==> src/rtl/conv_accumulator_pkg.sv <==
// Shared FP32 constants, field struct and accumulator FSM state for the convolution accumulator.
package conv_pkg;

  localparam int unsigned SIGN_W  = 1;
  localparam int unsigned EXP_W   = 8;
  localparam int unsigned FRAC_W  = 23;
  localparam int unsigned FP_W    = SIGN_W + EXP_W + FRAC_W;
  localparam int unsigned BIAS    = 127;
  localparam int unsigned EXP_MAX = 255;

  localparam logic [FP_W-1:0] FP_NAN  = 32'h7FFF_FFFF;
  localparam logic [FP_W-1:0] FP_PINF = 32'h7F80_0000;

  typedef struct packed {
    logic              sign;
    logic [EXP_W-1:0]  exp;
    logic [FRAC_W-1:0] frac;
  } fp32_t;

  typedef enum logic {
    IDLE,
    ACCUM
  } acc_state_t;

  // Leading-zero count of a 24-bit mantissa (24 when the value is zero).
  function automatic logic [4:0] lzc24(input logic [23:0] v);
    logic [4:0] n;
    logic       found;
    n     = 5'd24;
    found = 1'b0;
    for (int i = 23; i >= 0; i--) begin
      if (!found && v[i]) begin
        n     = 5'(23 - i);
        found = 1'b1;
      end
    end
    return n;
  endfunction

endpackage

==> src/rtl/conv_accumulator_if.sv <==
// Product stream in, window result out; master drives taps, slave is the accumulator.
interface conv_acc_if;

  logic        in_valid;
  logic [31:0] in_data;
  logic        in_exception;
  logic        in_nan;
  logic        flush;
  logic        out_valid;
  logic [31:0] out;
  logic        out_exception;
  logic        out_nan;

  modport master (
    output in_valid, in_data, in_exception, in_nan, flush,
    input  out_valid, out, out_exception, out_nan
  );

  modport slave (
    input  in_valid, in_data, in_exception, in_nan, flush,
    output out_valid, out, out_exception, out_nan
  );

endinterface

==> src/rtl/conv_accumulator_fp32_add.sv <==
// Combinational FP32 adder: truncating alignment and rounding, denormal flush, Inf/NaN propagation.
module fp32_add
  import conv_pkg::*;
(
  input  fp32_t a,
  input  fp32_t b,
  output fp32_t sum_c,
  output logic  nan_c,
  output logic  inf_c
);

  logic        a_nan, b_nan, a_inf, b_inf, swap;
  fp32_t       l, s;
  logic [23:0] ml, ms, ms_sh;
  logic [7:0]  d;
  logic [24:0] sum25;
  logic [4:0]  lz;
  logic [9:0]  e_res;
  logic [22:0] frac_n;

  always_comb begin
    a_nan = (a.exp == 8'(EXP_MAX)) && (a.frac != '0);
    b_nan = (b.exp == 8'(EXP_MAX)) && (b.frac != '0);
    a_inf = (a.exp == 8'(EXP_MAX)) && (a.frac == '0);
    b_inf = (b.exp == 8'(EXP_MAX)) && (b.frac == '0);

    // Larger magnitude goes first so the difference never goes negative.
    swap  = {b.exp, b.frac} > {a.exp, a.frac};
    l     = swap ? b : a;
    s     = swap ? a : b;
    ml    = (l.exp == '0) ? 24'd0 : {1'b1, l.frac};
    ms    = (s.exp == '0) ? 24'd0 : {1'b1, s.frac};
    d     = l.exp - s.exp;
    ms_sh = (d >= 8'd25) ? 24'd0 : (ms >> d);
    sum25 = (l.sign == s.sign) ? ({1'b0, ml} + {1'b0, ms_sh})
                               : ({1'b0, ml} - {1'b0, ms_sh});
    lz    = lzc24(sum25[23:0]);

    if (sum25[24]) begin
      frac_n = sum25[23:1];
      e_res  = {2'b00, l.exp} + 10'd1;
    end else begin
      frac_n = 23'(sum25[22:0] << lz);
      e_res  = {2'b00, l.exp} - {5'b00000, lz};
    end

    sum_c = '0;
    nan_c = 1'b0;
    inf_c = 1'b0;
    if (a_nan || b_nan || (a_inf && b_inf && (a.sign != b.sign))) begin
      sum_c = FP_NAN;
      nan_c = 1'b1;
    end else if (a_inf || b_inf) begin
      sum_c = {(a_inf ? a.sign : b.sign), FP_PINF[30:0]};
      inf_c = 1'b1;
    end else if ((sum25 == '0) || ($signed(e_res) <= 10'sd0)) begin
      sum_c = '0;
    end else if ($signed(e_res) >= 10'sd255) begin
      sum_c = {l.sign, FP_PINF[30:0]};
      inf_c = 1'b1;
    end else begin
      sum_c = {l.sign, e_res[7:0], frac_n};
    end
  end

endmodule

==> src/rtl/conv_accumulator.sv <==
// Per-window FP32 accumulator with one-cycle result pulse and flush.
// Optional CONV_ACC_BIAS_EN adds a bias port used as the window preload.
module conv_accumulator
  import conv_pkg::*;
#(
  parameter int unsigned KERNEL_TAPS = 9,
  parameter int unsigned CNT_W       = $clog2(KERNEL_TAPS + 1)
) (
  input  logic            clk,
  input  logic            rst,
`ifdef CONV_ACC_BIAS_EN
  input  logic [31:0]     bias,
`endif
  conv_acc_if.slave       acc
);

  acc_state_t       state_q, state_d;
  fp32_t            acc_q, acc_d;
  logic [CNT_W-1:0] cnt_q, cnt_d;
  logic [31:0]      out_q, out_d;
  logic             out_exc_q, out_exc_d;
  logic             out_nan_q, out_nan_d;
  logic             out_valid_q, out_valid_d;

  fp32_t preload_c, tap_c, add_a_c, sum_c;
  logic  nan_c, inf_c, take_c, last_c;

`ifdef CONV_ACC_BIAS_EN
  assign preload_c = fp32_t'(bias);
`else
  assign preload_c = '0;
`endif

  // Flagged products bypass the mantissa as canonical NaN or signed Inf.
  assign tap_c   = acc.in_nan       ? fp32_t'(FP_NAN)
                 : acc.in_exception ? fp32_t'({acc.in_data[31], FP_PINF[30:0]})
                 : fp32_t'(acc.in_data);
  // Tap 1 adds onto the live preload, so a bias is always sampled fresh.
  assign add_a_c = (state_q == IDLE) ? preload_c : acc_q;
  assign take_c  = acc.in_valid && !acc.flush;
  assign last_c  = take_c && (cnt_q == CNT_W'(KERNEL_TAPS - 1));

  fp32_add u_add (
    .a     (add_a_c),
    .b     (tap_c),
    .sum_c (sum_c),
    .nan_c (nan_c),
    .inf_c (inf_c)
  );

  always_ff @(posedge clk or negedge rst) begin
    if (!rst) begin
      state_q     <= IDLE;
      acc_q       <= '0;
      cnt_q       <= '0;
      out_q       <= '0;
      out_exc_q   <= 1'b0;
      out_nan_q   <= 1'b0;
      out_valid_q <= 1'b0;
    end else begin
      state_q     <= state_d;
      acc_q       <= acc_d;
      cnt_q       <= cnt_d;
      out_q       <= out_d;
      out_exc_q   <= out_exc_d;
      out_nan_q   <= out_nan_d;
      out_valid_q <= out_valid_d;
    end
  end

  always_comb begin
    state_d = state_q;
    if (acc.flush || last_c) begin
      state_d = IDLE;
    end else if (take_c) begin
      state_d = ACCUM;
    end
  end

  always_comb begin
    acc_d       = acc_q;
    cnt_d       = cnt_q;
    out_d       = out_q;
    out_exc_d   = out_exc_q;
    out_nan_d   = out_nan_q;
    out_valid_d = 1'b0;
    if (acc.flush) begin
      acc_d = preload_c;
      cnt_d = '0;
    end else if (last_c) begin
      out_d       = sum_c;
      out_exc_d   = inf_c;
      out_nan_d   = nan_c;
      out_valid_d = 1'b1;
      acc_d       = preload_c;
      cnt_d       = '0;
    end else if (take_c) begin
      acc_d = sum_c;
      cnt_d = cnt_q + CNT_W'(1);
    end
  end

  assign acc.out_valid     = out_valid_q;
  assign acc.out           = out_q;
  assign acc.out_exception = out_exc_q;
  assign acc.out_nan       = out_nan_q;

endmodule

==> src/flat_wrapper.sv <==
// flat-port wrapper written by rule: the top's interface ports become plain ports
module conv_accumulator_flat import conv_pkg::*;
#(
  parameter int unsigned KERNEL_TAPS = 9,
  parameter int unsigned CNT_W       = $clog2(KERNEL_TAPS + 1)
)
  (clk, rst, acc_in_valid, acc_in_data, acc_in_exception, acc_in_nan, acc_flush, acc_out_valid, acc_out, acc_out_exception, acc_out_nan);
  conv_acc_if acc_i ();
  input  logic clk;
  input  logic rst;
  input wire logic [$bits(acc_i.in_valid)-1:0] acc_in_valid;
  input wire logic [$bits(acc_i.in_data)-1:0] acc_in_data;
  input wire logic [$bits(acc_i.in_exception)-1:0] acc_in_exception;
  input wire logic [$bits(acc_i.in_nan)-1:0] acc_in_nan;
  input wire logic [$bits(acc_i.flush)-1:0] acc_flush;
  output wire logic [$bits(acc_i.out_valid)-1:0] acc_out_valid;
  output wire logic [$bits(acc_i.out)-1:0] acc_out;
  output wire logic [$bits(acc_i.out_exception)-1:0] acc_out_exception;
  output wire logic [$bits(acc_i.out_nan)-1:0] acc_out_nan;
  assign acc_i.in_valid = acc_in_valid;
  assign acc_i.in_data = acc_in_data;
  assign acc_i.in_exception = acc_in_exception;
  assign acc_i.in_nan = acc_in_nan;
  assign acc_i.flush = acc_flush;
  assign acc_out_valid = acc_i.out_valid;
  assign acc_out = acc_i.out;
  assign acc_out_exception = acc_i.out_exception;
  assign acc_out_nan = acc_i.out_nan;
  conv_accumulator #(.KERNEL_TAPS(KERNEL_TAPS), .CNT_W(CNT_W)) u_core (.clk(clk), .rst(rst), .acc(acc_i));
endmodule
==> config.mk <==
export PLATFORM = ihp-sg13g2
export DESIGN_NAME = conv_accumulator_flat
export DESIGN_NICKNAME = d
export VERILOG_FILES = /design/src/rtl/conv_accumulator_pkg.sv /design/src/rtl/conv_accumulator_if.sv /design/src/rtl/conv_accumulator_fp32_add.sv /design/src/rtl/conv_accumulator.sv /design/src/flat_wrapper.sv
export SDC_FILE = /design/constraint.sdc
export NUM_CORES = 1
export LEC_CHECK = 0
export BUFFER_PORTS_ARGS = -buffer_cell sg13g2_buf_1
export CAP_MARGIN = 20
export CORE_MARGIN = 20
export CORE_UTILIZATION = 30
export CTS_CLUSTER_DIAMETER = 80
export DETAILED_ROUTE_END_ITERATION = 8
export PLACE_DENSITY = 0.47
export SYNTH_ARGS = -nofsm -noshare
export SYNTH_HDL_FRONTEND = slang
export SYNTH_SLANG_ARGS = --single-unit
==> constraint.sdc <==
create_clock -name clk -period 8.1 [get_ports clk]
set_input_delay 1.62 -clock clk [delete_from_list [all_inputs] [get_ports clk]]
set_output_delay 1.62 -clock clk [all_outputs]
set_load 0.02 [all_outputs]
Yosys cells after proc, flatten, opt, wreduce, memory -nomap -nowiden
Cells that the tools add are included.

Multiplexer cells: 78. Reduce and logical (&&, ||, !) cells: 70. Shift operators: 2. Eq/ne operators: 5. Magnitude comparators: 4. Bitwise gates (word level): 1. $add $sub $neg: 6.

Operator list (count): two-way mux 32 bit (10); two-way mux 5 bit (24); two-way mux 24 bit (3); two-way mux 31 bit (2); logical NOT 23 bit (2); nonzero test 23 bit (2); two-way mux 1 bit (33); > comparator 31 bit (1); logical AND 1 bit (31); adder 24 x 24 -> 25 bit (1); logical NOT 25 bit (1); two-way mux 25 bit (1); subtractor 24 x 24 -> 25 bit (1); logical NOT 1 bit (24); right shift 24 x 8 -> 24 bit (1); two-way mux 23 bit (1); << shifter 23 x 5 -> 23 bit (1); == test 8 bit, second input constant (2); logical NOT 8 bit (2); two-way mux 4 bit (3); >= comparator 10 x 9 -> 1 bit, second input constant (1); <= comparator 10 x 1 -> 1 bit, second input constant (1); two-way mux 10 bit (1); adder 8 x 1 -> 9 bit, second input constant (1); other kinds (12) (16).

Input port bits: 38. Word-level logic and storage cells: 175. Output and inout port bits: 35. Bits in registers: 72.

Depth between registers and ports, before layout
Gate-level depths: netlist (run 1).

Word-level depth: 90. Gate-level depth with buffers: 55. Gate-level depth less buffers: 33.

By module
A second synthesis (run 1) with hierarchy kept.

Cell total of the unflattened synthesis: 2476. Area total of the unflattened synthesis: 29097.7 µm².

By module, submodules not included: fp32_add (times used 1, area an instance 23148.3 µm², seq. area each 0.0 µm², cells each 2164); conv_accumulator (times used 1, area an instance 5949.4 µm², seq. area each 3527.2 µm², cells each 312).

Worst setup path before layout (run 1)
OpenSTA, ideal clock, no wires.

Path kind: in2reg. Start point: in acc_in_exception. End point: reg u_core.acc_q[11] (netlist name). Library setup time: 0.122 ns. Buffers on the path: 17. Slack: 0.536 ns. Required time: 7.978 ns. Stages: 50. Arrival: 7.443 ns. Cell sequence: buf_8 -> nor3_2 -> xnor2_1 -> buf_1 -> nand3_1 -> nor4_2 -> nand3_1 -> buf_2 -> and4_2 -> buf_8 -> a221oi_1 -> buf_2 -> and2_1 -> buf_8 -> buf_16 -> nor4_2 -> or4_1 -> a21o_1 -> (+14 left out) -> and4_1 -> buf_4 -> and4_1 -> o21ai_1 -> nand4_1 -> buf_4 -> a221oi_1 -> buf_4 -> o21ai_1 -> a22oi_1 -> mux2_1 -> a221oi_1 -> nand4_1 -> buf_8 -> nand4_1 -> buf_8 -> buf_16 -> o21ai_1.

Longest elaborated chain between the ends: 90. Elaborated cells on any way between the ends: 136. Classes of those cells: add/sub (5); order compare (4); eq/ne (2); shift (2); mux (64); reduce/logical (59).

Ends and longest elaborated chain: from (decl) (RTL line flat_wrapper.sv:13) `input wire logic [$bits(acc_i.in_exception)-1:0] acc_in_exception;`; two-way mux 31 bit * (RTL line conv_accumulator.sv:36) `: acc.in_exception ? fp32_t'({acc.in_data[31], FP_PINF[30:0]})`; two-way mux 32 bit * (RTL line conv_accumulator.sv:35) `assign tap_c = acc.in_nan ? fp32_t'(FP_NAN)`; branches (longest 84 deep; another with > comparator 31 bit); two-way mux 32 bit * (RTL line conv_accumulator_fp32_add.sv:50) `if (a_nan || b_nan || (a_inf && b_inf && (a.sign != b.sign))) begin`; two-way mux 32 bit * (RTL line conv_accumulator.sv:97) `end else if (take_c) begin`; two-way mux 32 bit * (RTL line conv_accumulator.sv:90) `end else if (last_c) begin`; two-way mux 32 bit * (RTL line conv_accumulator.sv:87) `if (acc.flush) begin`; to (signal assigned) (RTL line conv_accumulator.sv:54) `acc_q <= '0;`; to (signal assigned) (RTL line conv_accumulator.sv:62) `acc_q <= acc_d;`; to (decl) (RTL line conv_accumulator.sv:18) `fp32_t acc_q, acc_d;`.

Mark *: on every way between the ends. The select of a mux whose other input is x is not followed. A chain may end at the register's enable or synchronous reset.

Final worst setup path (run 1)
Start point: in acc_in_exception. End point: reg u_core.acc_q[19] (netlist name).

The elaborated chain is that of the path after synthesis.

==> results.toml, run 1 <==
[finish]
fillers = 6311
fin_area_mm2 = 0.0337
nNetsFinal = 3073
final_cells = 3041
drive_gt1_share_pct = 11.5
num_antenna_cells = 0
areaGrowthSynthToFinish_pct = 20.1

[global_route]
grt_antenna_before_repair = 0
grt_use_total_pct = 9.94
grt_pass1_vias = 19405
grt_pass1_wl_mm = 140
grt_max_degree = 17
grt_overflow = 0

[synth]
yosysMostFrequentCell = "nand2_1"
yosysTopAreaCell = "dfrbpq_1"
syn_inst = 2451
syn_nets = 2489
yosysUniqueCellTypes = 41
synthFlopType = "dfrbpq_1"
synth_common_cells = "nand2_1, nor2_1, o21ai_1, a21oi_1, buf_1"
seq_area_frac_synth_pct = 12.6
ys_ff_latch = 72
netlist_area_mm2 = 0.0281
synthTopCellsByArea = "dfrbpq_1, nand2_1, o21ai_1"
synth_area_per_cell_um2 = 11.5
synth.top_cell.area_share_pct = 12.6
yosys_warnings = 1

[floorplanning]
rows = 80
fp.dieH_um = 346
core_mm2 = 0.0925
dieArea_mm2 = 0.120
initial_core_util_pct = 30.4
n_tap_cell = 0
die_w_um = 346
ios = 73

[clocking]
cts_sinks = 72
cts-buffers-inserted = 17
clock_path_buffers = 2
cts-root-buf = "buf_16"
ctsHoldBuffers = 0
clkTransAtPathRegs_ns = 0.02
cts-htree-levels = 4
clock_latency_ns = 0.21
cts_tree = "done"

[route]
route.metal4.wl_mm = 6.41
vias = 20365
drt_iter0_drc = 1522
wl_metal3_mm = 43.8
routedLengthmetal2_mm = 45.9
drt-pass1-iter-count = 7
drt-total-wl_mm = 96.3
ant_nets = 0
highest_layer = "Metal5"
wl_per_cell_um = 31.7
via_per_inst = 6.70
drc = 0

[placed_design]
gp_congestion = 0.535
port_buffers = 72
hpwl_mm = 82.1
dp.cells = 2900
post_dp_cell_area_mm2 = 0.0310

[timing]
fanout_violations = 1
worst_pin_slew_ns = 0.508
finalSetupViolCount = 0
hold_violations = 0
fin_skew_ns = 0.00659
final-max-slew-violation-count = 0
min_period_ns = 7.88
whs_ns = 0.282
fin_crit_sh_pct = 97.3
fmax_mhz = 127
slew_headroom_pct = 79.7

[power]
combPwrFrac_pct = 39.4
power_frac_seq_pct = 33.0
vdd_drop_max_mv = 1.67
leakagePower_nw = 3800
total_switching_power_mw = 0.506
power.density_mw_per_mm2 = 46.7
intPower_mw = 1.07
pwr-share-clk_pct = 27.6
p_total_mw = 1.58
switching_share_pct = 32.1

[critical_path]
cpPeakStageDelay_ns = 0.27
slowest_stage = "nand4_1"
path_max_fanout = 8
critPathKind = "input pin to flip-flop"
worstSetupEndpointType = "flip-flop"
cp-start-kind = "input pin"
cp.arrival_ns = 7.95
cp_common_cell = "a221oi_1"
cp_data_required_time_ns = 8.17

[run]
drv_cap = 0

[outcome]
status = "complete, but fails checks"
violations = "max-fanout violations"

[min_path]
hp-class = "flip-flop to flip-flop"
[sequential cells by signal (all words and copies together) (netlist names)]
register / cells
u_core.acc.out_exception: 1
u_core.acc_q: 32
u_core.acc.out: 32
u_core.cnt_q: 4
u_core.acc.out_valid: 1
u_core.state_q: 1
u_core.acc.out_nan: 1
[power groups by stage]
stage	sequential [mW]	clock, mW	combinational [mW]
finish	0.521	0.435	0.621
global route	0.523	0.449	0.667
CTS	0.520	0.435	0.560
detailed placement	0.524	0	0.557
global placement	0.523	0	0.554
floorplan	0.504	0	0.398
[timing repair]
action                     4_1_cts  5_1_grt
pin swaps                        2      153
cloned                           0        0
resized for setup                2      180
setup endpoints to repair       33       65
hold endpoints to repair         0        0
setup buffers                    2      117
[kinds of logic after synthesis]
family	after synthesis	synth area share (%)
and+or+nand+nor	1113	35.5
xor gates and xnor gates	82	4.24
DFF	72	12.6
AOI/OAI and AO/OA	656	24.6
buffers and inverters	413	14.0
muxes	115	9.06
[layout make-up]
cell class,instances,area [µm²],area share [%]
multi-input combinational,1966,21100,62.4
timing repair buffer,904,7920,23.5
sequential,72,3530,10.5
clock buffer,17,771,2.29
inverter,74,408,1.21
clock inverter,8,43.5,0.129
[through the flow]
| stage | util (%) | setup TNS, ns | setup WS (ns) |
|---|---|---|---|
| final | 36.5 | 0 | 0.221 |
| after global routing | 36.5 | -3.26 | -0.0913 |
| after CTS | 34.5 | 0 | 0.00552 |
| after detailed placement | 33.5 | -13.03 | -0.285 |
| after global placement | 33.5 | -3.98 | -0.107 |
| after floorplan | - | 0 | 0.536 |
[placed cells by master, fill, tap and decap left out, types with 42 or more instances in the layout]
| cell type | synthesis | final |
|---|---|---|
| mux2_1 | 92 | 84 |
| buf_1 | 180 | 698 |
| dfrbpq_1 | 72 | 72 |
| a21o_1 | 77 | 75 |
| a22oi_1 | 57 | 57 |
| nor2_1 | 216 | 210 |
| o21ai_1 | 211 | 211 |
| buf_2 | 82 | 121 |
| nand2b_1 | 78 | 74 |
| nand3_1 | 93 | 93 |
| xnor2_1 | 64 | 64 |
| a21oi_1 | 203 | 185 |
| nor3_1 | 63 | 51 |
| and2_1 | 92 | 88 |
| nand4_1 | 52 | 52 |
| inv_1 | 73 | 79 |
| buf_4 | 48 | 42 |
| or2_1 | 48 | 48 |
| nand2_1 | 273 | 264 |
| a221oi_1 | 92 | 92 |
[critical path: cells and delay by family]
kind            cells  cell delay (ns)
compound gates     19             2.61
xor+xnor            1             0.10
buf+inv            17             1.89
mux                 1             0.21
simple gates       11             1.47
[metal layers]
layer / up-vias / global-route usage [%]
Metal5: - / 0.0762
Metal4: 15 / 0.474
Metal3: 916 / 16.5
Metal2: 9597 / 23.4
Metal1: 9837 / -
[path summary, 6_finish.rpt]
check | startpoint | end | slack, ns | cells after the start
worst min register to register | u_core.acc.out[23] | u_core.acc.out[23] | 0.28 | 2
min in group asynchronous | rst | u_core.acc.out[29] | 1.65 | 1
worst max-delay path | acc_in_exception | u_core.acc_q[19] | 0.22 | 49
worst max register to register | u_core.state_q | u_core.acc_q[19] | 0.87 | 49
worst min-delay path | u_core.acc.out[23] | u_core.acc.out[23] | 0.28 | 2
max in group asynchronous | rst | u_core.acc_q[11] | 5.41 | 5
Power figures use the tool's default switching activity.
==> run 2, diff against run 1 <==
--- a/config.mk
+++ b/config.mk
@@ -5,6 +5,7 @@
 export SDC_FILE = /design/constraint.sdc
 export NUM_CORES = 1
 export LEC_CHECK = 0
+export ABC_AREA = 1
 export BUFFER_PORTS_ARGS = -buffer_cell sg13g2_buf_1
 export CAP_MARGIN = 20
 export CORE_MARGIN = 20
==> constraint.sdc (replaced) <==
create_clock -name clk -period 10 [get_ports clk]
set_input_delay 2 -clock clk [delete_from_list [all_inputs] [get_ports clk]]
set_output_delay 2 -clock clk [all_outputs]
set_load 0.02 [all_outputs]
==> results.toml, run 2 <==
[route]
route.metal4.wl_mm = 1.96
routedLengthmetal2_mm = 26.2
wl_per_cell_um = 26.5
vias = 12567
drt-pass1-iter-count = 5
drt_iter0_drc = 701
wl_metal3_mm = 26.6
drt-total-wl_mm = 54.9
drc = 0
via_per_inst = 6.08
highest_layer = "Metal5"
ant_nets = 0

[finish]
mostFrequentLayoutCell = "nand2_1"
areaGrowthSynthToFinish_pct = 8.13
ff_latch_area_mm2 = 0.00353
fillers = 4495
drive_gt1_share_pct = 11.1
layout_common_cells = "nand2_1, buf_1, inv_1"
fin_util_pct = 33.2
multi_input_area_mm2 = 0.0132
nNetsFinal = 2100
num_antenna_cells = 0

[timing]
slew_headroom_pct = 79.6
finalSetupViolCount = 0
worst_pin_slew_ns = 0.511
fin_crit_sh_pct = 93.5
fin_skew_ns = 0.00761
final.setup.worst_slack_ns = 0.647
final-max-slew-violation-count = 0
min_period_ns = 9.35
whs_ns = 0.290
hold_violations = 0
fmax_mhz = 107
fanout_violations = 1

[global_route]
grt_max_degree = 17
grt_antenna_before_repair = 0
grt_pass1_wl_mm = 83.2
grt_overflow = 0
grt_pass1_vias = 12480
grt_use_total_pct = 8.07

[critical_path]
r2r_setup_slack_ns = 1.82
critical_path_buf_inv_count = 14
cp.arrival_ns = 9.53
worstSetupEndpointType = "flip-flop"
path_max_fanout = 8
cp_data_required_time_ns = 10.18
critPathTopFamily = "simple AND/OR/NAND/NOR gates"
rr_startpoint = "u_core.state_q"
worst_r2r_endpoint = "u_core.acc_q[9]"
cp_common_cell = "nand2_2"
cpPeakStageDelay_ns = 0.31
critPathKind = "input pin to flip-flop"
critPathLaunch = "acc_in_exception"
cp-start-kind = "input pin"
reg2reg_depth = 78
slowest_stage = "o21ai_1"

[min_path]
holdPathEnd = "u_core.acc.out_nan"
whs_path_depth = 2
hp-start = "u_core.acc.out_nan"
hp-class = "flip-flop to flip-flop"

[power]
leakagePower_nw = 2700
power.density_mw_per_mm2 = 107
vdd_drop_max_mv = 8.60

[placed_design]
port_buffers = 72
dp_slack_ns = -0.255
gp_congestion = 0.512
hpwl_mm = 46.8

[clocking]
cts-htree-levels = 4
clock_latency_ns = 0.29
cts-buffers-inserted = 17
cts_sinks = 72
clkTransAtPathRegs_ns = 0.03
ctsHoldBuffers = 0
cts-root-buf = "buf_8"
clock_path_buffers = 2
cts_tree = "done"

[synth]
yosysUniqueCellTypes = 39
synth_area_per_cell_um2 = 10.5
synthFlopType = "dfrbpq_1"
synthTopCellsByArea = "nand2_1, dfrbpq_1, o21ai_1"
syn_nets = 1903
yosysTopAreaCell = "nand2_1"
netlist_area_mm2 = 0.0196
synth_common_cells = "nand2_1, inv_1, o21ai_1, nor2_1, nand3_1"
yosysMostFrequentCell = "nand2_1"
synth.top_cell.area_share_pct = 18.5
seq_area_frac_synth_pct = 18.0
ys_ff_latch = 72
yosys_warnings = 1
syn_inst = 1865

[floorplanning]
fp.dieH_um = 295
dieArea_mm2 = 0.0872
core_mm2 = 0.0636
rows = 66
die_w_um = 295
n_tap_cell = 0
initial_core_util_pct = 30.7
ios = 73

[outcome]
status = "complete, but fails checks"
violations = "max-fanout violations"

[run]
drv_cap = 0
-- run 2: changes by cell type after synthesis, moves of 81 or more --
cell      before  now
mux2_1        92   10
a221oi_1      92    8
buf_1        180   49
inv_1         73  183
nand2_1      273  498
and2_1        92   11
nand2_2        3   88
a21oi_1      203  118
nor2_1       216  126
-- run 2: power by group --
group          switching, mW  total (mW)  internal [mW]
Sequential            0.0262       0.472          0.445
Clock                  0.104       0.348          0.241
Combinational          0.933        1.45          0.513
-- run 2: area by class of cell --
type / instances / area share, %
repair buffers: 309 / 11.7
inverters: 200 / 5.37
flip-flops and latches: 72 / 16.7
clock inverters: 8 / 0.206
clock buffers: 17 / 3.54
multi-input cells: 1462 / 62.5
-- run 2: worst max path at each step --
stage          cells past startpoint  slack (ns)                to
6_report                          75        0.65   u_core.acc_q[9]
5_1_grt                           78       -0.04   u_core.acc_q[9]
4_1_cts                           74        0.02  u_core.acc_q[14]
3_5_place_dp                      74       -0.26  u_core.acc_q[14]
3_3_place_gp                      72       -0.07  u_core.acc_q[14]
2_1_floorplan                     90        1.47  u_core.acc_q[17]
-- run 2: layer usage --
| metal | track usage, % | vias up |
|---|---|---|
| Metal1 | - | 6447 |
| Metal2 | 18.5 | 5819 |
| Metal3 | 14.1 | 297 |
| Metal4 | 0.0536 | 4 |
| Metal5 | 0 | - |
-- run 2: kinds of logic after synthesis --
kind of cell              share of synthesized area (%)
and+or+nand+nor                                    44.1
muxes                                             0.928
DFF                                                18.0
buffers and inverters                              15.0
AOI/OAI and AO/OA                                  18.1
xor gates and xnor gates                           3.86
-- run 2: metrics by stage --
step | total power, mW | std cells | cell area [µm²] | TNS, ns
finish | 2.27 | 2068 | 21100 | 0
floorplan | 1.47 | 1865 | 19600 | 0
global placement | 1.81 | 1969 | 19500 | -0.764
detailed placement | 1.81 | 1969 | 19500 | -8.74
global route | 2.45 | 2068 | 21100 | -0.410
CTS | 2.16 | 1994 | 20300 | 0
-- run 2: worst reg2reg max path: cells and delay by family (launching register included) --
kind / cells / stage delay [ns]
buffers and inverters: 17 / 1.83
and+or+nand+nor: 51 / 4.82
AOI/OAI and AO/OA: 6 / 0.58
DFF: 1 / 0.23
xor gates and xnor gates: 4 / 0.60
-- run 2: timing repair --
| action | CTS | global route |
|---|---|---|
| setup endpoints to repair | 0 | 65 |
| resized for setup | 0 | 49 |
| setup buffers | 0 | 74 |
==> run 3, diff against run 2 <==
--- a/config.mk
+++ b/config.mk
@@ -6,13 +6,13 @@
 export NUM_CORES = 1
 export LEC_CHECK = 0
 export ABC_AREA = 1
-export BUFFER_PORTS_ARGS = -buffer_cell sg13g2_buf_1
 export CAP_MARGIN = 20
-export CORE_MARGIN = 20
 export CORE_UTILIZATION = 30
 export CTS_CLUSTER_DIAMETER = 80
 export DETAILED_ROUTE_END_ITERATION = 8
-export PLACE_DENSITY = 0.47
+export DONT_BUFFER_PORTS = 1
+export PLACE_DENSITY = 0.46
+export SETUP_SLACK_MARGIN = 0.1
 export SYNTH_ARGS = -nofsm -noshare
 export SYNTH_HDL_FRONTEND = slang
 export SYNTH_SLANG_ARGS = --single-unit
==> results.toml, run 3 (synthesized netlist as in run 2, its figures left out) <==
[floorplanning]
ios = 73
initial_core_util_pct = 30.3
fp.dieH_um = 290
die_w_um = 290
core_mm2 = 0.0646
dieArea_mm2 = 0.0843
rows = 67
n_tap_cell = 0

[finish]
drive_gt1_share_pct = 10.4
fin_area_mm2 = 0.0200
fin_util_pct = 30.9
num_antenna_cells = 0
multi_input_area_mm2 = 0.0132
ff_latch_area_mm2 = 0.00353
areaGrowthSynthToFinish_pct = 2.05
nNetsFinal = 1964
fillers = 4589
layout_common_cells = "nand2_1, inv_1, o21ai_1"
final_cells = 1932
mostFrequentLayoutCell = "nand2_1"

[placed_design]
post_dp_cell_area_mm2 = 0.0188
hpwl_mm = 46.2
dp.cells = 1872
port_buffers = 0
gp_congestion = 0.524

[min_path]
holdPathEnd = "u_core.acc_q[7]"
whs_path_depth = 2
hp-class = "flip-flop to flip-flop"
hp-start = "u_core.acc_q[7]"

[global_route]
grt_use_total_pct = 8.30
grt_max_degree = 73
grt_pass1_wl_mm = 81.0
grt_antenna_before_repair = 0
grt_pass1_vias = 11727
grt_overflow = 0

[clocking]
cts-buffers-inserted = 17
ctsHoldBuffers = 0
cts-htree-levels = 4
clock_latency_ns = 0.30
clock_path_buffers = 2
clkTransAtPathRegs_ns = 0.03
cts-root-buf = "buf_8"
cts_tree = "done"
cts_sinks = 72

[timing]
hold_violations = 0
final-max-slew-violation-count = 0
fmax_mhz = 109
finalSetupViolCount = 0
rsz0062_at_grt = "true"
fanout_violations = 1
min_period_ns = 9.21
worst_pin_slew_ns = 0.527
fin_skew_ns = 0.00656
fin_crit_sh_pct = 92.1
slew_headroom_pct = 79.0
tns_ns = 0
whs_ns = 0.293

[critical_path]
cpPeakStageDelay_ns = 0.20
cp.arrival_ns = 9.37
crit_cells = 79
reg2reg_depth = 83
rr_startpoint = "u_core.state_q"
critPathKind = "input pin to flip-flop"
worstSetupEndpointType = "flip-flop"
cp_data_required_time_ns = 10.16
r2r_setup_slack_ns = 1.84
path_max_fanout = 19
critPathTopFamily = "simple AND/OR/NAND/NOR gates"
critical_path_buf_inv_count = 9
cp-start-kind = "input pin"
cp_common_cell = "nand2_2"
slowest_stage = "nand3_1"
worst_r2r_endpoint = "u_core.acc.out[20]"

[route]
wl_per_cell_um = 28.0
drt-total-wl_mm = 54.1
drc = 0
ant_nets = 0
via_per_inst = 6.23
vias = 12037
drt_iter0_drc = 785
drt-pass1-iter-count = 4

[power]
leakagePower_nw = 2830
vdd_drop_max_mv = 2.62
power.density_mw_per_mm2 = 109

[outcome]
status = "complete, but fails checks"
violations = "max-fanout violations"

[run]
drv_cap = 0
## run 3: cell count changes in the layout (fill, tap and decap cells not counted), sizes merged
cell,before,now
buf,326,190
## run 3: per-stage QoR
stage	total power, mW	worst slack, ns
2_1_floorplan	1.47	1.47
3_3_place_gp	1.79	0.136
3_5_place_dp	1.78	0.0814
4_1_cts	2.13	0.362
5_1_grt	2.35	0.0706
6_report	2.18	0.785
## run 3: repair_timing
item,4_1_cts,5_1_grt
setup endpoints to repair,0,63
setup buffers,0,35
resized for setup,0,35
## run 3: power by group
part / internal (mW) / switching, mW
clock: 0.241 / 0.101
combinational: 0.463 / 0.888
sequential: 0.446 / 0.0349
## run 3: worst register-to-register path, delay by kind of cell, from the launching register on
kind | cells | stage delay [ns]
buffers and inverters | 10 | 1.29
AOI/OAI and AO/OA | 5 | 0.56
and+or+nand+nor | 64 | 5.48
DFF | 1 | 0.19
xor gates and xnor gates | 4 | 0.49
## run 3: final cells by class
type / count / share of cell area (%)
multi-input cells: 1462 / 66.0
flip-flops and latches: 72 / 17.7
repair buffers: 173 / 6.62
inverters: 200 / 5.69
clock buffers: 17 / 3.76
clock inverters: 8 / 0.218
## run 3: worst max path at each step
stage	start	endpoint	slack (ns)
after detailed placement	acc_in_exception	u_core.acc_q[21]	0.08
final	acc_in_nan	u_core.acc.out[20]	0.79
after global placement	acc_in_exception	u_core.acc_q[20]	0.14
after CTS	acc_in_exception	u_core.acc_q[21]	0.36
after global routing	acc_in_nan	u_core.acc_q[11]	0.07
after floorplan	acc_in_exception	u_core.acc_q[17]	1.47
## run 3: metal layers
layer	wire (µm)	track usage, %
Metal5	0	0
Metal4	1960	0.274
Metal3	25700	14.0
Metal2	26400	19.5
